`config.mk`:
```
export PLATFORM = ihp-sg13g2
export DESIGN_NAME = brc_sched_flat
export DESIGN_NICKNAME = d
export VERILOG_FILES = /design/src/rtl/brc_sched_if.sv /design/src/rtl/brc_sched.sv /design/src/flat_wrapper.sv
export SDC_FILE = /design/constraint.sdc
export NUM_CORES = 1
export LEC_CHECK = 0
export ABC_AREA = 1
export BUFFER_PORTS_ARGS = -buffer_cell sg13g2_buf_2
export CAP_MARGIN = 40
export CORE_MARGIN = 25
export CORE_UTILIZATION = 54
export DETAILED_ROUTE_END_ITERATION = 10
export GPL_TIMING_DRIVEN = 0
export PLACE_DENSITY = 0.81
export SLEW_MARGIN = 20
export SYNTH_ARGS = -nofsm -noshare
export SYNTH_HDL_FRONTEND = slang
export SYNTH_SLANG_ARGS = --single-unit
```
`constraint.sdc`:
```
create_clock -name i_clk -period 1.9 [get_ports i_clk]
set_clock_uncertainty 0.1 [all_clocks]
set_input_delay 0.57 -clock i_clk [delete_from_list [all_inputs] [get_ports i_clk]]
set_output_delay 0.57 -clock i_clk [all_outputs]
set_load 0.03 [all_outputs]
```
`src/rtl/brc_sched_if.sv`:
```
`default_nettype none
// ============================================================================
//  Module      : brc_sched_if
//  Description : Request/response bundle for the shared branch-compare
//                scheduler.
//  Revision    : 1.0 - initial release
// ============================================================================
interface brc_sched_if #(
    parameter int TAG_W = 4
);
    logic             i_req0_valid;
    logic             o_req0_ready;
    logic [31:0]      i_req0_rs1;
    logic [31:0]      i_req0_rs2;
    logic [2:0]       i_req0_funct3;
    logic [TAG_W-1:0] i_req0_tag;

    logic             i_req1_valid;
    logic             o_req1_ready;
    logic [31:0]      i_req1_rs1;
    logic [31:0]      i_req1_rs2;
    logic             i_req1_unsigned;
    logic [TAG_W-1:0] i_req1_tag;

    logic             o_rsp_valid;
    logic             i_rsp_ready;
    logic             o_rsp_src;
    logic [TAG_W-1:0] o_rsp_tag;
    logic             o_rsp_less;
    logic             o_rsp_equal;
    logic             o_rsp_taken;
    logic             o_rsp_illegal;
    logic             o_busy;

    // Requesters and response consumer
    modport master (
        output i_req0_valid, i_req0_rs1, i_req0_rs2, i_req0_funct3, i_req0_tag,
        output i_req1_valid, i_req1_rs1, i_req1_rs2, i_req1_unsigned, i_req1_tag,
        output i_rsp_ready,
        input  o_req0_ready, o_req1_ready,
        input  o_rsp_valid, o_rsp_src, o_rsp_tag, o_rsp_less, o_rsp_equal,
        input  o_rsp_taken, o_rsp_illegal, o_busy
    );

    // Scheduler
    modport slave (
        input  i_req0_valid, i_req0_rs1, i_req0_rs2, i_req0_funct3, i_req0_tag,
        input  i_req1_valid, i_req1_rs1, i_req1_rs2, i_req1_unsigned, i_req1_tag,
        input  i_rsp_ready,
        output o_req0_ready, o_req1_ready,
        output o_rsp_valid, o_rsp_src, o_rsp_tag, o_rsp_less, o_rsp_equal,
        output o_rsp_taken, o_rsp_illegal, o_busy
    );
endinterface
`default_nettype wire

```
`src/rtl/brc_sched.sv`:
```
`default_nettype none
// ============================================================================
//  Module      : brc_sched (with comparator brc)
//  Description : Arbitrates branch-resolve and SLT requests onto one 32-bit
//                comparator and returns a registered compare result.
//  Revision    : 1.0 - initial release
// ============================================================================

// Note the inverted-looking polarity: i_br_un = 1 selects a SIGNED compare.
module brc (
    input  wire logic [31:0] i_rs1,
    input  wire logic [31:0] i_rs2,
    input  wire logic        i_br_un,
    output logic             o_br_lt,
    output logic             o_br_eq
);
    assign o_br_eq = (i_rs1 == i_rs2);
    assign o_br_lt = i_br_un ? ($signed(i_rs1) < $signed(i_rs2)) : (i_rs1 < i_rs2);
endmodule

module brc_sched #(
    parameter int PRIO_FIXED = 0,
    parameter int TAG_W      = 4
) (
    input  wire logic   i_clk,
    input  wire logic   i_rst_n,
    brc_sched_if.slave  bus
);
    localparam logic c_fixed = (PRIO_FIXED != 0);

    typedef enum logic [1:0] {
        S_IDLE = 2'd0,
        S_CMP  = 2'd1,
        S_RESP = 2'd2
    } state_t;

    state_t           r_state;
    logic             r_busy;
    logic             r_last_grant;
    logic [31:0]      r_rs1;
    logic [31:0]      r_rs2;
    logic [TAG_W-1:0] r_tag;
    logic             r_src;
    logic             r_signed;
    logic [2:0]       r_funct3;

    logic             r_rsp_valid;
    logic             r_rsp_src;
    logic [TAG_W-1:0] r_rsp_tag;
    logic             r_rsp_less;
    logic             r_rsp_equal;
    logic             r_rsp_taken;
    logic             r_rsp_illegal;

    logic             w_grant0;
    logic             w_grant1;
    logic             w_lt;
    logic             w_eq;
    logic             w_taken;
    logic             w_illegal;

    // req0 wins when alone, under fixed priority, or when req1 was served last.
    assign w_grant0 = bus.i_req0_valid & (~bus.i_req1_valid | c_fixed | r_last_grant);
    assign w_grant1 = bus.i_req1_valid & ~w_grant0;

    assign bus.o_req0_ready = (r_state == S_IDLE) & w_grant0;
    assign bus.o_req1_ready = (r_state == S_IDLE) & w_grant1;

    brc u_brc (
        .i_rs1   (r_rs1),
        .i_rs2   (r_rs2),
        .i_br_un (r_signed),
        .o_br_lt (w_lt),
        .o_br_eq (w_eq)
    );

    always_comb begin
        w_taken   = 1'b0;
        w_illegal = 1'b0;
        if (!r_src) begin
            case (r_funct3)
                3'b000:         w_taken   = w_eq;
                3'b001:         w_taken   = ~w_eq;
                3'b100, 3'b110: w_taken   = w_lt;
                3'b101, 3'b111: w_taken   = ~w_lt;
                3'b010, 3'b011: w_illegal = 1'b1;
                default:        w_taken   = 1'b0;
            endcase
        end
    end

    always_ff @(posedge i_clk or negedge i_rst_n) begin
        if (!i_rst_n) begin
            r_state       <= S_IDLE;
            r_busy        <= 1'b0;
            r_last_grant  <= 1'b1;
            r_rs1         <= 32'd0;
            r_rs2         <= 32'd0;
            r_tag         <= '0;
            r_src         <= 1'b0;
            r_signed      <= 1'b0;
            r_funct3      <= 3'd0;
            r_rsp_valid   <= 1'b0;
            r_rsp_src     <= 1'b0;
            r_rsp_tag     <= '0;
            r_rsp_less    <= 1'b0;
            r_rsp_equal   <= 1'b0;
            r_rsp_taken   <= 1'b0;
            r_rsp_illegal <= 1'b0;
        end else begin
            case (r_state)
                S_IDLE: begin
                    if (w_grant0 | w_grant1) begin
                        r_src        <= w_grant1;
                        r_last_grant <= w_grant1;
                        r_rs1        <= w_grant1 ? bus.i_req1_rs1 : bus.i_req0_rs1;
                        r_rs2        <= w_grant1 ? bus.i_req1_rs2 : bus.i_req0_rs2;
                        r_tag        <= w_grant1 ? bus.i_req1_tag : bus.i_req0_tag;
                        r_funct3     <= w_grant1 ? 3'b000 : bus.i_req0_funct3;
                        // Only BLTU/BGEU (11x) compare unsigned on the branch side.
                        r_signed     <= w_grant1 ? ~bus.i_req1_unsigned
                                                 : ~(bus.i_req0_funct3[2] & bus.i_req0_funct3[1]);
                        r_busy       <= 1'b1;
                        r_state      <= S_CMP;
                    end
                end
                S_CMP: begin
                    r_rsp_valid   <= 1'b1;
                    r_rsp_src     <= r_src;
                    r_rsp_tag     <= r_tag;
                    r_rsp_less    <= w_lt;
                    r_rsp_equal   <= w_eq;
                    r_rsp_taken   <= w_taken;
                    r_rsp_illegal <= w_illegal;
                    r_state       <= S_RESP;
                end
                S_RESP: begin
                    if (bus.i_rsp_ready) begin
                        r_rsp_valid <= 1'b0;
                        r_busy      <= 1'b0;
                        r_state     <= S_IDLE;
                    end
                end
                default: begin
                    r_rsp_valid <= 1'b0;
                    r_busy      <= 1'b0;
                    r_state     <= S_IDLE;
                end
            endcase
        end
    end

    assign bus.o_rsp_valid   = r_rsp_valid;
    assign bus.o_rsp_src     = r_rsp_src;
    assign bus.o_rsp_tag     = r_rsp_tag;
    assign bus.o_rsp_less    = r_rsp_less;
    assign bus.o_rsp_equal   = r_rsp_equal;
    assign bus.o_rsp_taken   = r_rsp_taken;
    assign bus.o_rsp_illegal = r_rsp_illegal;
    assign bus.o_busy        = r_busy;
endmodule
`default_nettype wire
```
`src/flat_wrapper.sv`:
```
// flat-port wrapper written by rule: the top's interface ports become plain ports
module brc_sched_flat 
#(
    parameter int PRIO_FIXED = 0,
    parameter int TAG_W      = 4
)
  (i_clk, i_rst_n, bus_i_req0_valid, bus_i_req0_rs1, bus_i_req0_rs2, bus_i_req0_funct3, bus_i_req0_tag, bus_i_req1_valid, bus_i_req1_rs1, bus_i_req1_rs2, bus_i_req1_unsigned, bus_i_req1_tag, bus_i_rsp_ready, bus_o_req0_ready, bus_o_req1_ready, bus_o_rsp_valid, bus_o_rsp_src, bus_o_rsp_tag, bus_o_rsp_less, bus_o_rsp_equal, bus_o_rsp_taken, bus_o_rsp_illegal, bus_o_busy);
  brc_sched_if #(.TAG_W(TAG_W)) bus_i ();
  input  wire logic i_clk;
  input  wire logic i_rst_n;
  input wire logic [$bits(bus_i.i_req0_valid)-1:0] bus_i_req0_valid;
  input wire logic [$bits(bus_i.i_req0_rs1)-1:0] bus_i_req0_rs1;
  input wire logic [$bits(bus_i.i_req0_rs2)-1:0] bus_i_req0_rs2;
  input wire logic [$bits(bus_i.i_req0_funct3)-1:0] bus_i_req0_funct3;
  input wire logic [$bits(bus_i.i_req0_tag)-1:0] bus_i_req0_tag;
  input wire logic [$bits(bus_i.i_req1_valid)-1:0] bus_i_req1_valid;
  input wire logic [$bits(bus_i.i_req1_rs1)-1:0] bus_i_req1_rs1;
  input wire logic [$bits(bus_i.i_req1_rs2)-1:0] bus_i_req1_rs2;
  input wire logic [$bits(bus_i.i_req1_unsigned)-1:0] bus_i_req1_unsigned;
  input wire logic [$bits(bus_i.i_req1_tag)-1:0] bus_i_req1_tag;
  input wire logic [$bits(bus_i.i_rsp_ready)-1:0] bus_i_rsp_ready;
  output wire logic [$bits(bus_i.o_req0_ready)-1:0] bus_o_req0_ready;
  output wire logic [$bits(bus_i.o_req1_ready)-1:0] bus_o_req1_ready;
  output wire logic [$bits(bus_i.o_rsp_valid)-1:0] bus_o_rsp_valid;
  output wire logic [$bits(bus_i.o_rsp_src)-1:0] bus_o_rsp_src;
  output wire logic [$bits(bus_i.o_rsp_tag)-1:0] bus_o_rsp_tag;
  output wire logic [$bits(bus_i.o_rsp_less)-1:0] bus_o_rsp_less;
  output wire logic [$bits(bus_i.o_rsp_equal)-1:0] bus_o_rsp_equal;
  output wire logic [$bits(bus_i.o_rsp_taken)-1:0] bus_o_rsp_taken;
  output wire logic [$bits(bus_i.o_rsp_illegal)-1:0] bus_o_rsp_illegal;
  output wire logic [$bits(bus_i.o_busy)-1:0] bus_o_busy;
  assign bus_i.i_req0_valid = bus_i_req0_valid;
  assign bus_i.i_req0_rs1 = bus_i_req0_rs1;
  assign bus_i.i_req0_rs2 = bus_i_req0_rs2;
  assign bus_i.i_req0_funct3 = bus_i_req0_funct3;
  assign bus_i.i_req0_tag = bus_i_req0_tag;
  assign bus_i.i_req1_valid = bus_i_req1_valid;
  assign bus_i.i_req1_rs1 = bus_i_req1_rs1;
  assign bus_i.i_req1_rs2 = bus_i_req1_rs2;
  assign bus_i.i_req1_unsigned = bus_i_req1_unsigned;
  assign bus_i.i_req1_tag = bus_i_req1_tag;
  assign bus_i.i_rsp_ready = bus_i_rsp_ready;
  assign bus_o_req0_ready = bus_i.o_req0_ready;
  assign bus_o_req1_ready = bus_i.o_req1_ready;
  assign bus_o_rsp_valid = bus_i.o_rsp_valid;
  assign bus_o_rsp_src = bus_i.o_rsp_src;
  assign bus_o_rsp_tag = bus_i.o_rsp_tag;
  assign bus_o_rsp_less = bus_i.o_rsp_less;
  assign bus_o_rsp_equal = bus_i.o_rsp_equal;
  assign bus_o_rsp_taken = bus_i.o_rsp_taken;
  assign bus_o_rsp_illegal = bus_i.o_rsp_illegal;
  assign bus_o_busy = bus_i.o_busy;
  brc_sched #(.PRIO_FIXED(PRIO_FIXED), .TAG_W(TAG_W)) u_core (.i_clk(i_clk), .i_rst_n(i_rst_n), .bus(bus_i));
endmodule
```
`ihp-sg13g2_excerpts/config.mk`:
```
# Some lines of ihp-sg13g2/config.mk
# A value set with ?= is a default, which the design's own settings replace.
export DONT_USE_CELLS += \
sg13g2_lgcp_1 \
sg13g2_sighold \
sg13g2_slgcp_1 \
sg13g2_dfrbp_2
export CORE_MARGIN ?= 17.5
export PLACE_DENSITY ?= 0.65
export MIN_ROUTING_LAYER    ?= Metal2
export MAX_ROUTING_LAYER    ?= Metal5
```
`ihp-sg13g2_excerpts/tech.lef`:
```
# Some lines of ihp-sg13g2/lef/sg13g2_tech.lef
LAYER Metal2
  TYPE ROUTING ;
  DIRECTION VERTICAL ;
  PITCH 0.48 ;
  WIDTH 0.20 ;
END Metal2
LAYER Metal3
  TYPE ROUTING ;
  DIRECTION HORIZONTAL ;
  PITCH 0.42 ;
  WIDTH 0.20 ;
END Metal3
LAYER Metal4
  TYPE ROUTING ;
  DIRECTION VERTICAL ;
  PITCH 0.48 ;
  WIDTH 0.20 ;
END Metal4
LAYER Metal5
  TYPE ROUTING ;
  DIRECTION HORIZONTAL ;
  PITCH 0.42 ;
  WIDTH 0.20 ;
END Metal5
# Some lines of ihp-sg13g2/lef/sg13g2_stdcell.lef
SITE CoreSite
  CLASS CORE ;
  SIZE 0.48 BY 3.78 ;
END CoreSite
```
`ihp-sg13g2_excerpts/setRC.tcl`:
```
# Some lines of ihp-sg13g2/setRC.tcl
# Resistance in kohm and capacitance in pF, per um of wire. Final timing uses extracted values instead.
set_layer_rc -layer Metal2 -resistance 2.53519E-03 -capacitance 1.69121E-04
set_layer_rc -layer Metal3 -resistance 1.54329E-03 -capacitance 1.82832E-04
set_layer_rc -layer Metal4 -resistance 6.31424E-04 -capacitance 1.66454E-04
set_layer_rc -layer Metal5 -resistance 6.84051E-04 -capacitance 8.57431E-05
set_wire_rc -signal -resistance 2.07259E-03 -capacitance 1.73072E-04
set_wire_rc -clock -resistance 2.48603E-03 -capacitance 1.44812E-04
```
`ihp-sg13g2_excerpts/cells.lib`:
```
/* Parts of the Liberty data used for synthesis and timing (excerpt, values as in the source).
   Cells: for some kinds of gate, the type with the most total area after synthesis of the first
   run. It also covers part of the worst setup path after layout of the first run. Some of that
   path's arcs have their delay table, in full. Other cells, attributes and tables are omitted. */
/* ihp-sg13g2/lib/sg13g2_stdcell_typ_1p20V_25C.lib */
library (sg13g2_stdcell_typ_1p20V_25C) {
  delay_model : table_lookup;
  capacitive_load_unit (1,pf);
  leakage_power_unit : "1pW";
  time_unit : "1ns";
  voltage_unit : "1V";
  nom_temperature : 25;
  nom_voltage : 1.2;
  operating_conditions (sg13g2_stdcell_typ_1p20V_25C) {
    process : 1;
    temperature : 25;
    voltage : 1.2;
  }
  lu_table_template (TIMING_DELAY_7x7ds1) {
    variable_1 : input_net_transition;
    variable_2 : total_output_net_capacitance;
  }
  cell (sg13g2_a21oi_1) {
    area : 9.072;
    cell_leakage_power : 114.477;
    pin (Y) {
      direction : "output";
      function : "!((A1*A2)+B1)";
    }
    pin (A1) {
      direction : "input";
      capacitance : 0.00301392;
      rise_capacitance : 0.00298592;
      fall_capacitance : 0.00304192;
    }
    pin (A2) {
      direction : "input";
      capacitance : 0.00304949;
      rise_capacitance : 0.00309582;
      fall_capacitance : 0.00300316;
    }
    pin (B1) {
      direction : "input";
      capacitance : 0.00287829;
      rise_capacitance : 0.0029488;
      fall_capacitance : 0.00280779;
    }
  }
  cell (sg13g2_buf_8) {
    area : 23.5872;
    pin (X) {
      direction : "output";
      function : "A";
      timing () {
        related_pin : "A";
        timing_sense : positive_unate;
        timing_type : combinational;
        cell_rise (TIMING_DELAY_7x7ds1) {
          index_1 ("0.0186, 0.0966, 0.174, 0.3294, 0.6408, 1.263, 2.5074");
          index_2 ("0.001, 0.1872, 0.312, 0.5184, 0.864, 1.44, 2.4");
          values ( \
            "0.0558704, 0.128711, 0.172578, 0.244419, 0.365035, 0.565099, 0.898737", \
            "0.0936785, 0.167695, 0.211413, 0.283443, 0.403843, 0.604508, 0.938082", \
            "0.118276, 0.194256, 0.23788, 0.309986, 0.430223, 0.630608, 0.964049", \
            "0.153844, 0.234287, 0.277558, 0.348997, 0.468887, 0.668695, 1.00243", \
            "0.202884, 0.292883, 0.335451, 0.406911, 0.526009, 0.725633, 1.05896", \
            "0.269509, 0.377137, 0.419155, 0.489546, 0.608051, 0.806617, 1.13888", \
            "0.359444, 0.487487, 0.536873, 0.606497, 0.725066, 0.923544, 1.25452" \
          );
        }
      }
    }
    pin (A) {
      direction : "input";
      capacitance : 0.00856578;
      rise_capacitance : 0.00870885;
      fall_capacitance : 0.00842272;
    }
  }
  cell (sg13g2_dfrbpq_1) {
    area : 48.9888;
    cell_leakage_power : 510.516;
    pin (Q) {
      direction : "output";
      function : "IQ";
    }
    pin (CLK) {
      direction : "input";
      capacitance : 0.00276968;
      rise_capacitance : 0.00296935;
      fall_capacitance : 0.00253673;
    }
    pin (D) {
      direction : "input";
      capacitance : 0.00141962;
      rise_capacitance : 0.00140953;
      fall_capacitance : 0.00142972;
    }
    pin (RESET_B) {
      direction : "input";
      capacitance : 0.00508666;
      rise_capacitance : 0.00509659;
      fall_capacitance : 0.00507838;
    }
    ff (IQ,IQN) {
      clear : "RESET_B'";
      clocked_on : "CLK";
      next_state : "D";
    }
  }
  cell (sg13g2_inv_1) {
    area : 5.4432;
    cell_leakage_power : 63.0032;
    pin (Y) {
      direction : "output";
      function : "!(A)";
    }
    pin (A) {
      direction : "input";
      capacitance : 0.00286745;
      rise_capacitance : 0.0029192;
      fall_capacitance : 0.00281571;
    }
  }
  cell (sg13g2_nand2_1) {
    area : 7.2576;
    cell_leakage_power : 81.2456;
    pin (Y) {
      direction : "output";
      function : "!(A*B)";
    }
    pin (A) {
      direction : "input";
      capacitance : 0.00288593;
      rise_capacitance : 0.00292764;
      fall_capacitance : 0.00284422;
    }
    pin (B) {
      direction : "input";
      capacitance : 0.00297812;
      rise_capacitance : 0.00309603;
      fall_capacitance : 0.0028602;
    }
  }
  cell (sg13g2_nor2_2) {
    area : 10.8864;
    pin (Y) {
      direction : "output";
      function : "!(A+B)";
      timing () {
        related_pin : "B";
        timing_sense : negative_unate;
        timing_type : combinational;
        cell_rise (TIMING_DELAY_7x7ds1) {
          index_1 ("0.0186, 0.0966, 0.174, 0.3294, 0.6408, 1.263, 2.5074");
          index_2 ("0.001, 0.0234, 0.039, 0.0648, 0.108, 0.18, 0.3");
          values ( \
            "0.0310609, 0.0993172, 0.144975, 0.219761, 0.344584, 0.552478, 0.899323", \
            "0.0515849, 0.133242, 0.179925, 0.255235, 0.380412, 0.588677, 0.935714", \
            "0.062146, 0.161613, 0.212425, 0.289809, 0.415365, 0.623506, 0.970105", \
            "0.0767924, 0.204997, 0.266687, 0.354271, 0.486423, 0.696637, 1.04305", \
            "0.0960221, 0.26652, 0.346924, 0.456857, 0.612191, 0.839146, 1.19266", \
            "0.121341, 0.34647, 0.454533, 0.599503, 0.797765, 1.07213, 1.46405", \
            "0.153764, 0.45101, 0.594452, 0.790402, 1.05603, 1.41106, 1.90204" \
          );
        }
      }
    }
    pin (A) {
      direction : "input";
      capacitance : 0.00580332;
      rise_capacitance : 0.0057576;
      fall_capacitance : 0.00584904;
    }
    pin (B) {
      direction : "input";
      capacitance : 0.00560432;
      rise_capacitance : 0.00575112;
      fall_capacitance : 0.00545751;
    }
  }
}
```
; ---- Word-level counts from Yosys, hierarchy flattened
; Index checks and enable logic that the tools add are counted.
[classes]
n_bitwise = 15
n_reduce_logical = 9
mux = 17
order_cmp = 2
eq_ne = 12
[op_table]
columns = operator, count
row1 = 32-bit < comparator, 2
row2 = 32-bit 2-to-1 mux, 2
row3 = 32-bit equality test, 1
row4 = "3-bit equality test, second input constant", 4
row5 = 1-bit inverter, 8
row6 = 1-bit 2-to-1 mux, 7
row7 = "3-bit by 2-bit equality test with 1-bit output, second input constant", 2
row8 = 1-bit case mux with 3 select lines, 2
row9 = 2-bit case mux with 3 select lines, 1
row10 = 2-bit AND reduction, 3
row11 = 2-bit OR reduction, 3
row12 = 1-bit AND, 5
row13 = 2-bit 2-to-1 mux, 2
row14 = 4-bit 2-to-1 mux, 1
row15 = "2-bit inequality test, second input constant", 2
row16 = 1-bit case mux with 4 select lines, 1
row17 = "3-bit by 1-bit equality test with 1-bit output, second input constant", 1
row18 = 3-bit logical NOT, 1
row19 = 3-bit 2-to-1 mux, 1
row20 = 3-bit AND reduction, 1
row21 = "2-bit by 1-bit equality test with 1-bit output, second input constant", 1
row22 = "2-bit equality test, second input constant", 1
row23 = 2-bit logical NOT, 1
row24 = 1-bit bitwise OR, 2
[word_totals]
wordCells = 71
register_bits = 87
out_inout_bits = 13

; ---- Logic depth before layout (Yosys ltp)
; Gate-level depths: netlist of the first run.
[depth]
ltp_word = 8
mapped_depth = 22

; ---- Hierarchy
; A second synthesis of the first run with hierarchy kept.
[unflattened]
hier_cells = 712
area_unflattened_um2 = 9496.3
[modules_own_cells]
columns = module, cells_each, seq_area_each_um2, n_inst, area_each_um2
row1 = brc_sched, 490, 4262.0, 1, 7673.1
row2 = brc, 222, 0.0, 1, 1823.2

; ---- Worst setup path before layout of the first run
; OpenSTA, ideal clock, no wires.
[synth_path]
path_type = input-to-output
startpoint = in bus_i_rsp_ready
endpoint = out bus_o_req1_ready
n_path_buf = 3
stages = 8
t_arrival_ns = 1.209
setup_slack_ns = 0.021
cell_sequence = nand3b_1 > nand2_1 > a21oi_1 > nand2_1 > buf_2 > nor2_1 > buf_4 > buf_8
[synth_lines]
columns = item, line
row1 = "start, declared", flat_wrapper.sv:21  ; input wire logic [$bits(bus_i.i_rsp_ready)-1:0] bus_i_rsp_ready;
row2 = "end, declared", flat_wrapper.sv:23  ; output wire logic [$bits(bus_i.o_req1_ready)-1:0] bus_o_req1_ready;

; ---- The excerpt's cells in the synthesized netlist of the first run
[synth_cell_usage]
columns = cell_type, count, total_area_um2
row1 = dfrbpq_1, 87, 4262.0
row2 = nand2_1, 237, 1720.1
row3 = inv_1, 49, 266.7
row4 = a21oi_1, 27, 244.9
row5 = buf_8, 6, 141.5
row6 = nor2_2, 7, 76.2
row7 = types not in the excerpt (24), 260, 2508.6
row8 = all cells, 673, 9220.0

; ---- Slew, load and delay along the final worst setup path of the first run
; Extracted parasitics: loads include the wires, and delays are computed at the effective capacitance, not at the whole load.
[layout_launch]
path_type = input-to-output
port_arrival_ns = 0.5700
[layout_arcs]
columns = cell_type, arc, edge_in_out, input_wire_delay_ns, input_slew_ns, load_cap_pF, arc_delay_ns, out_arrival_ns
row1 = buf_16, A to X, rise to rise, 0.0006, 0.0012, 0.0092, 0.0492, 0.6197
row2 = nand3b_1, A_N to Y, rise to rise, 0.0002, 0.0155, 0.0071, 0.0711, 0.6910
row3 = buf_2, A to X, rise to rise, 0.0000, 0.0540, 0.0125, 0.0907, 0.7818
row4 = nand2_2, A to Y, rise to fall, 0.0003, 0.0372, 0.0144, 0.0636, 0.8456
row5 = buf_2, A to X, fall to fall, 0.0003, 0.0556, 0.0071, 0.0865, 0.9324
row6 = a21oi_2, B1 to Y, fall to rise, 0.0001, 0.0252, 0.0078, 0.0628, 0.9953
row7 = nand2_1, A to Y, rise to fall, 0.0000, 0.0584, 0.0053, 0.0616, 1.0569
row8 = buf_2, A to X, fall to fall, 0.0001, 0.0495, 0.0261, 0.1091, 1.1661
row9 = nor2_2, B to Y, fall to rise, 0.0006, 0.0523, 0.0129, 0.0792, 1.2458
row10 = buf_8, A to X, rise to rise, 0.0002, 0.0739, 0.0336, 0.0953, 1.3413
row11 = buf_16, A to X, rise to rise, 0.0010, 0.0315, 0.0289, 0.0677, 1.4099
row12 = buf_16, A to X, rise to rise, 0.0006, 0.0216, 0.0353, 0.0641, 1.4746
[layout_path_end]
t_arrival_ns = 1.4751
required_time_ns = 1.2300
setup_slack_ns = -0.2451

==> results.toml, run 1 <==
[worst_hold_path]
hold-path-cell-count = 2
hp-class = "reg2reg"
holdPathEnd = "u_core.bus.o_rsp_tag[1]"
hold_path.startpoint = "u_core.r_tag[1]"

[synth]
ys_seq_area_share_pct = 46.2
synth_area_per_cell_um2 = 13.7
yosysWarnings = 1
synth-seq-cells = 87
synth_nets = 818
syn_area_um2 = 9220
netlist-cell-type-count = 30
syn_inst = 673

[floorplan]
die_area_um2 = 32600
fp.dieH_um = 181
tap_cells = 0
num_rows = 34
initial_utilization_pct = 55.2
core_um2 = 16700
die_w_um = 181
ios = 158

[timing]
final_max_slew_viol_count = 0
max_freq_ghz = 0.466
fanout_violations = 1
period_share_pct = 113
layout_setup_ws_ns = -0.245
max_slew.worst_pin.slew_ns = 0.281
totalNegativeSetupSlack_ns = -2.35
max-slew-margin-rel_pct = 88.8
period_minus_slack_ns = 2.15
whs_ns = 0.198
finalHoldViolations = 0
rsz0062_at_grt = "yes"
setup_violations = 43

[clock_tree]
ctsHtreeMaxLevel = 4
insertion_delay_ns = 0.34
numCtsBuffers = 17
cts_hold_buf = 0
clockRootBuffer = "buf_4"
cts_max_path_buffers = 2
clock-sinks = 87
cts_tree = "done"
clkTransAtPathRegs_ns = 0.03

[critical_path]
endpoint_kind = "output port"
reg2reg_depth = 15
worstSetupStartpointType = "input pin"
ff2ff_setup_slack_ns = -0.04
worstPathArrival_ns = 1.48
startpoint = "bus_i_rsp_ready"
crit_type = "in2out"
required_ns = 1.23
crit_fanout = 4
reg2reg_from = "u_core.r_state[0]"
regToRegEndpoint = "u_core.r_rs2[31]"

[power]
power.density_nw_per_um2 = 766
p_comb_share_pct = 41.9
p_switching_uw = 3070
power_switching_share_pct = 33.7
ir_worst_vdd_mv = 26.9
power.share.clock_pct = 12.6
intPower_uw = 6040
seqPwrFrac_pct = 45.6
leakagePower_uw = 0.385
power_uw = 9110

[drt]
ant_nets = 0
vias = 5345
wl_metal4_um = 1370
route.metal3.wl_um = 9270
first_iter_violations = 355
drt_pass1_iterations = 6
post_drt_wl_per_cell_um = 26.1
vias_per_cell = 5.71
routed_wl_um = 24400
wl_metal2_um = 13800
post-route-drc-count = 0

[global_route]
grtUsageTotal_pct = 9.99
grt_pass1_wl_um = 37200
grt.overflow.total = 0
grt_max_degree = 17
grt_pass1_vias = 5382
antenna_found_initial = 0

[layout]
layout_common_cells = "236 x nand2_1, 172 x buf_2, 86 x dfrbpq_1"
nFillCells = 821
layout_commonest_cell = "nand2_1"
area_growth_syn_to_layout_pct = 29.0
drive_gt1_share_pct = 30.4
n_antenna_cell = 0
fin_util_pct = 71.1
final_area_um2 = 11900
nets = 1074

[placed_design]
dp_hpwl_um = 19300
dpl_cell_area_um2 = 10900
port_buffers = 157
gp_congestion = 0.556

[outcome]
outcome = "finished, violations left"
failed_checks = "max-fanout violations, negative setup slack"

[run]
drv_cap = 0
-- metrics by stage --
stage	std cells	worst slack, ns
after floorplan	673	0.0213
after global placement	830	-0.301
after detailed placement	866	-0.526
after CTS	941	-0.0705
after global routing	936	-0.293
final	936	-0.245
-- registers in the layout (all words and copies together), names as in the netlist, 2 cells and up --
signal and cells:
u_core.r_state 2, u_core.r_rs2 32, u_core.r_tag 4, u_core.r_rs1 32, u_core.bus.o_rsp_tag 4, u_core.r_funct3 3
-- power by group through the flow --
stage / clock network [µW] / registers (µW) / logic (µW)
CTS: 1150 / 4140 / 3750
floorplan: 0 / 4140 / 2390
finish: 1140 / 4150 / 3810
global route: 1230 / 4210 / 4240
global placement: 0 / 4140 / 3170
detailed placement: 0 / 4160 / 3420
-- worst max path at each step --
stage | slack [ns] | to | cells past startpoint
floorplan | 0.02 | bus_o_req1_ready | 8
global placement | -0.30 | bus_o_req0_ready | 10
detailed placement | -0.53 | bus_o_req0_ready | 11
CTS | -0.07 | bus_o_req1_ready | 10
global route | -0.29 | bus_o_req0_ready | 12
finish | -0.25 | bus_o_req1_ready | 12
-- worst max-delay path, cell delays in order --
cell and delay (ns):
buf_16 0.05, nand3b_1 0.07, buf_2 0.09, nand2_2 0.06, buf_2 0.09, a21oi_2 0.06
nand2_1 0.06, buf_2 0.11, nor2_2 0.08, buf_8 0.10, buf_16 0.07, buf_16 0.06
-- cells by family (layout without fill, tap and decap cells) --
group,count (synthesis),after routing,synth area share [%]
buf+inv,99,362,8.84
compound gates,73,73,7.96
mux,1,1,0.197
simple gates,412,412,36.6
xor+xnor,1,1,0.157
flops,87,87,46.2
-- cells in the mapped netlist, drive strengths merged --
| cell | n | area [µm²] |
|---|---|---|
| nand2b | 11 | 105 |
| buf | 27 | 367 |
| o21ai | 18 | 163 |
| a21oi | 31 | 303 |
| nand3 | 76 | 689 |
| nor3 | 6 | 83.5 |
| xor2 | 1 | 14.5 |
| nor4 | 1 | 21.8 |
| inv | 72 | 448 |
| a22oi | 20 | 217 |
| nor2b | 9 | 85.3 |
| mux2 | 1 | 18.1 |
| nand4 | 1 | 10.9 |
| a21o | 4 | 50.8 |
| dfrbpq | 87 | 4260 |
| and2 | 1 | 10.9 |
| nor2 | 39 | 308 |
| nand3b | 2 | 25.4 |
| nand2 | 266 | 2040 |
-- per-layer routing --
layer   GRT usage (%)  part of all wire (%)  vias to the layer above
Metal1              -                     -                     2729
Metal5              0                 0.061                        -
Metal2           27.3                    56                     2429
Metal4          0.552                   5.6                        3
Metal3           13.7                    38                      184
-- cell type report --
cell class | instances | area (µm²) | share of cell area [%]
Buffer | 25 | 352 | 2.96
Clock inverter | 9 | 49.0 | 0.412
Timing Repair Buffer | 239 | 2220 | 18.7
Multi-Input combinational cell | 487 | 4160 | 35.0
Clock buffer | 17 | 392 | 3.30
Sequential cell | 87 | 4260 | 35.9
Inverter | 72 | 452 | 3.80
-- timing repair --
action | 4_1_cts | 5_1_grt
setup endpoints to repair | 2 | 49
pin swaps | 3 | 4
setup buffers | 55 | 5
gates resized for setup | 28 | 9
Power figures use the tool's default switching activity.
==> run 2, diff against run 1 <==
- CORE_UTILIZATION: 54 -> 30
- PLACE_DENSITY: 0.81 -> 0.51
==> results.toml, run 2 (synthesis gave the netlist of run 1 again) <==
[layout]
drive_gt1_share_pct = 30.9
area_growth_syn_to_layout_pct = 30.5
final_cells = 906
nets = 1044
final_area_um2 = 12000
top_regs = "u_core.r_rs1 (32), u_core.r_rs2 (32)"
n_antenna_cell = 0
layout_common_cells = "235 x nand2_1, 166 x buf_2, 86 x dfrbpq_1"
layout_commonest_cell = "nand2_1"

[timing]
max_freq_ghz = 0.499
finalHoldViolations = 0
totalNegativeSetupSlack_ns = -0.205
fanout_violations = 1
max_slew.worst_pin.slew_ns = 0.270
final_max_slew_viol_count = 0
max-slew-margin-rel_pct = 89.2
period_share_pct = 105
setup_violations = 2
period_minus_slack_ns = 2.00
layout_setup_ws_ns = -0.103
rsz0062_at_grt = "yes"

[power]
intPower_uw = 6590
p_comb_share_pct = 38.1
seqPwrFrac_pct = 42.5
power.share.clock_pct = 19.4
leakagePower_uw = 1.17
power.density_nw_per_um2 = 807
p_switching_uw = 3120
power_uw = 9710
ir_worst_vdd_mv = 8.03
power_switching_share_pct = 32.1

[drt]
routed_wl_um = 25600
vias = 4822
drt_pass1_iterations = 4
post-route-drc-count = 0
vias_per_cell = 5.32
first_iter_violations = 187
ant_nets = 0
post_drt_wl_per_cell_um = 28.3

[critical_path]
cp.depth = 10
crit_fanout = 3
ff2ff_setup_slack_ns = 0.22
startpoint = "bus_i_rsp_ready"
crit_path_frequent_cell = "buf_16"
path_buf_inv = 5
slowest_delay_ns = 0.10
crit_type = "in2out"
worstSetupStartpointType = "input pin"
reg2reg_depth = 12
endpoint_kind = "output port"
cpLargestDelayFamily = "buffers and inverters"
worstPathArrival_ns = 1.33
crit_chain = "buf_16 -> nand3b_1 -> nand2_2 -> a21oi_2 -> nand2_2 -> buf_1 -> nor2_2 -> buf_8 -> buf_16 -> buf_16"
required_ns = 1.23
cp_slowest_cell = "buf_8"
regToRegEndpoint = "u_core.r_rs2[4]"
reg2reg_from = "u_core.r_state[0]"
crit_path_end = "bus_o_req0_ready"

[clock_tree]
numCtsBuffers = 17
insertion_delay_ns = 0.30
clkTransAtPathRegs_ns = 0.03
clock-sinks = 87
cts_tree = "done"
ctsHtreeMaxLevel = 4
clockRootBuffer = "buf_8"
cts_max_path_buffers = 2

[placed_design]
dpl_cell_area_um2 = 10900
dp_hpwl_um = 21100
dpl.cell_count = 869
gp_congestion = 0.542
dp_slack_ns = -0.569
port_buffers = 157

[run]
drv_cap = 0

[floorplan]
die_w_um = 225
die_area_um2 = 50800
num_rows = 45
core_um2 = 29700
initial_utilization_pct = 31.0
ios = 158
fp.dieH_um = 225
tap_cells = 0

[global_route]
antenna_found_initial = 0
grt_pass1_vias = 5095
grt_pass1_wl_um = 37400
grt.overflow.total = 0
grt_max_degree = 17
grtUsageTotal_pct = 6.75

[worst_hold_path]
hp-class = "reg2reg"

[outcome]
failed_checks = "max-fanout violations, negative setup slack"
outcome = "finished, violations left"
==> run 2: layer usage <==
layer / global-route usage [%] / up-vias / routed length, µm
Metal1: - / 2665 / -
Metal4: 0 / 2 / 151
Metal5: 0 / - / 2
Metal2: 16.9 / 2113 / 14500
Metal3: 10.8 / 42 / 11000
==> run 2: what timing repair did <==
item,CTS,global route
setup endpoints to repair,2,59
hold buffers,0,0
setup buffers,9,7
gates resized for setup,30,5
pin swaps,2,2
==> run 2: final cells by class <==
cell class                      count  area (µm²)
Clock inverter                      9        49.0
Sequential cell                    87        4260
Fill cell                        1952       17700
Inverter                           72         454
Buffer                             24         343
Clock buffer                       17         749
Timing Repair Buffer              210        2000
Multi-Input combinational cell    487        4170
==> run 2: worst min-delay path: cells and delay by family (launching register included) <==
kind            cells  cell delay, ns
flops               1            0.16
compound gates      1            0.05
buf+inv             1            0.04
==> run 2: power by group through the flow <==
stage / registers, µW / clock network (µW) / logic (µW)
after floorplan: 4140 / 0 / 2390
after global placement: 4140 / 0 / 3380
after detailed placement: 4140 / 0 / 3540
after CTS: 4130 / 1930 / 3770
after global routing: 4200 / 1990 / 4210
final: 4120 / 1890 / 3700
==> run 2: how the worst min path moves through the flow <==
stage | startpoint | endpoint | depth (start not counted)
floorplan | u_core.r_tag[0] | u_core.bus.o_rsp_tag[0] | 2
detailed placement | u_core.r_tag[2] | u_core.bus.o_rsp_tag[2] | 2
global route | u_core.r_state[1] | u_core.bus.o_rsp_valid | 1
finish | u_core.r_tag[2] | u_core.bus.o_rsp_tag[2] | 2
CTS | u_core.r_tag[2] | u_core.bus.o_rsp_tag[2] | 2
global placement | u_core.bus.o_rsp_src | u_core.bus.o_rsp_src | 2
==> run 2: through the flow <==
step	hold slack [ns]	util (%)
after floorplan	0.170	-
after global placement	0.176	35.8
after detailed placement	0.188	36.8
after CTS	0.189	40.4
after global routing	0.207	40.5
final	0.193	40.5
==> run 3, diff against run 2 <==
--- a/config.mk
+++ b/config.mk
@@ -13,2 +13,3 @@
 export DETAILED_ROUTE_END_ITERATION = 10
+export GPL_ROUTABILITY_DRIVEN = 0
 export GPL_TIMING_DRIVEN = 0
==> constraint.sdc (replaced) <==
create_clock -name i_clk -period 1.9 [get_ports i_clk]
set_clock_uncertainty 0.1 [all_clocks]
set_input_delay 0.19 -clock i_clk [delete_from_list [all_inputs] [get_ports i_clk]]
set_output_delay 0.19 -clock i_clk [all_outputs]
set_load 0.03 [all_outputs]
==> results.toml, run 3 (synthesis gave the netlist of run 1 again) <==
[outcome]
outcome = "finished, violations left"
failed_checks = "max-fanout violations"

[critical_path]
worstPathArrival_ns = 1.84
crit_fanout = 8
cp_slowest_cell = "dlygate4sd3_1"
endpoint_kind = "flip-flop"
ff2ff_setup_slack_ns = 0.16
reg2reg_depth = 14
worstSetupStartpointType = "input pin"
slowest_delay_ns = 0.36
crit_type = "in2reg"
regToRegEndpoint = "u_core.r_rs1[3]"
required_ns = 1.99
crit_chain = "dlygate4sd3_1 -> buf_2 -> nand3b_1 -> nand2_2 -> a21oi_2 -> nand2_1 -> buf_4 -> nor2_2 -> buf_8 -> buf_4 -> buf_2 -> nand2_1 -> nand3_1 -> dlygate4sd3_1"
reg2reg_from = "u_core.r_state[0]"

[drt]
drt_pass1_iterations = 4
routed_wl_um = 27500
first_iter_violations = 225
post-route-drc-count = 0
vias_per_cell = 5.21
ant_nets = 0
wl_metal2_um = 15500
wl_metal4_um = 730
vias = 5406
post_drt_wl_per_cell_um = 26.5
highest_layer = "Metal4"
route.metal3.wl_um = 11200

[layout]
nFillCells = 1798
drive_gt1_share_pct = 26.7
final_cells = 1037
fin_util_pct = 47.5
top_regs = "u_core.r_rs1 (32), u_core.r_rs2 (32)"
n_antenna_cell = 0
area_growth_syn_to_layout_pct = 53.1
nets = 1175
layout_common_cells = "236 x nand2_1, 164 x buf_2, 139 x dlygate4sd3_1"
layout_commonest_cell = "nand2_1"

[placed_design]
port_buffers = 157
dpl.cell_count = 869
dp_hpwl_um = 21100

[timing]
final_max_slew_viol_count = 0
max-slew-margin-rel_pct = 89.6
max_freq_ghz = 0.570
fanout_violations = 1
period_share_pct = 92.3
period_minus_slack_ns = 1.75
setup_violations = 0
max_slew.worst_pin.slew_ns = 0.262
finalHoldViolations = 0

[global_route]
grt_max_degree = 17
grt_pass1_vias = 5668
grtUsageTotal_pct = 7.24
antenna_found_initial = 0
grt.overflow.total = 0
grt_pass1_wl_um = 40700

[power]
power.density_nw_per_um2 = 711
ir_worst_vdd_mv = 13.4
leakagePower_uw = 1.09
power_uw = 10000

[clock_tree]
clockRootBuffer = "buf_8"
cts_tree = "done"
clkTransAtPathRegs_ns = 0.03
ctsHtreeMaxLevel = 4
clock-sinks = 87
insertion_delay_ns = 0.30
numCtsBuffers = 17
cts_max_path_buffers = 2

[run]
drv_cap = 0

[worst_hold_path]
hold_path.startpoint = "bus_i_req0_rs2[27]"
hp-class = "in2reg"
holdPathEnd = "u_core.r_rs2[27]"
hold-path-cell-count = 3

[floorplan]
initial_utilization_pct = 31.0
num_rows = 45
fp.dieH_um = 225
core_um2 = 29700
die_area_um2 = 50800
ios = 158
tap_cells = 0
die_w_um = 225
==> run 3: cell types whose count changed in the layout (fill, tap and decap cells not counted) <==
cell / delta
inv_4: -1
buf_16: -5
a21oi_2: -1
buf_2: -2
buf_4: +4
buf_1: -8
dlygate4sd3_1: +139
nand2_2: -1
buf_8: +3
inv_1: +1
nand2_1: +1
a21oi_1: +1
==> run 3: how the worst max path moves through the flow <==
| stage | endpoint | slack [ns] | cells after the start | start |
|---|---|---|---|---|
| 2_1_floorplan | u_core.bus.o_rsp_taken | 0.55 | 17 | u_core.r_rs2[14] |
| 3_3_place_gp | u_core.bus.o_rsp_tag[0] | 0.16 | 1 | i_rst_n |
| 3_5_place_dp | u_core.r_rs2[4] | 0.14 | 13 | u_core.r_state[0] |
| 4_1_cts | u_core.r_rs1[3] | 0.02 | 13 | u_core.r_state[1] |
| 5_1_grt | u_core.r_rs2[22] | -0.006 | 14 | u_core.r_state[0] |
| 6_report | u_core.r_rs1[3] | 0.15 | 14 | bus_i_rsp_ready |
==> run 3: where the power goes <==
group | switching [µW] | internal [µW]
clock | 616 | 1280
combinational | 2160 | 1860
sequential | 379 | 3740
total | 3150 | 6880
==> run 3: what timing repair did <==
item	CTS	global route
endpoints found under the setup margin	2	27
hold buffers	137	2
cloned	0	0
resized for setup	11	9
pin swaps	0	1
setup buffers	0	3
endpoints found under the hold margin	73	2
==> run 3: stage by stage <==
step | instance area, µm² | hold slack [ns] | worst slack [ns] | TNS, ns
floorplan | 9220 | 0.170 | 0.552 | 0
global placement | 10600 | 0.176 | 0.163 | 0
detailed placement | 10900 | 0.188 | 0.139 | 0
CTS | 14000 | 0.00164 | 0.0155 | 0
global route | 14100 | 0.0324 | -0.00644 | -0.00785
finish | 14100 | 0.0312 | 0.145 | 0
==> run 3: area by class of cell <==
class	instances	area, µm²	share of cell area, %
Clock buffer	17	749	5.31
Buffer	27	396	2.80
Inverter	72	448	3.18
Timing Repair Buffer	338	4050	28.7
Multi-Input combinational cell	487	4160	29.5
Sequential cell	87	4260	30.2
Clock inverter	9	49.0	0.347
==> run 3: routing by layer <==
| metal | GRT usage (%) | vias to the layer above |
|---|---|---|
| Metal5 | 0 | - |
| Metal4 | 0.334 | 0 |
| Metal3 | 10.8 | 98 |
| Metal2 | 18.8 | 2375 |
| Metal1 | - | 2933 |
==> run 3: worst max-delay path: cells and delay by family <==
family	cells	cell delay, ns
buffers and inverters	7	1.21
and+or+nand+nor	6	0.38
AOI/OAI and AO/OA	1	0.07
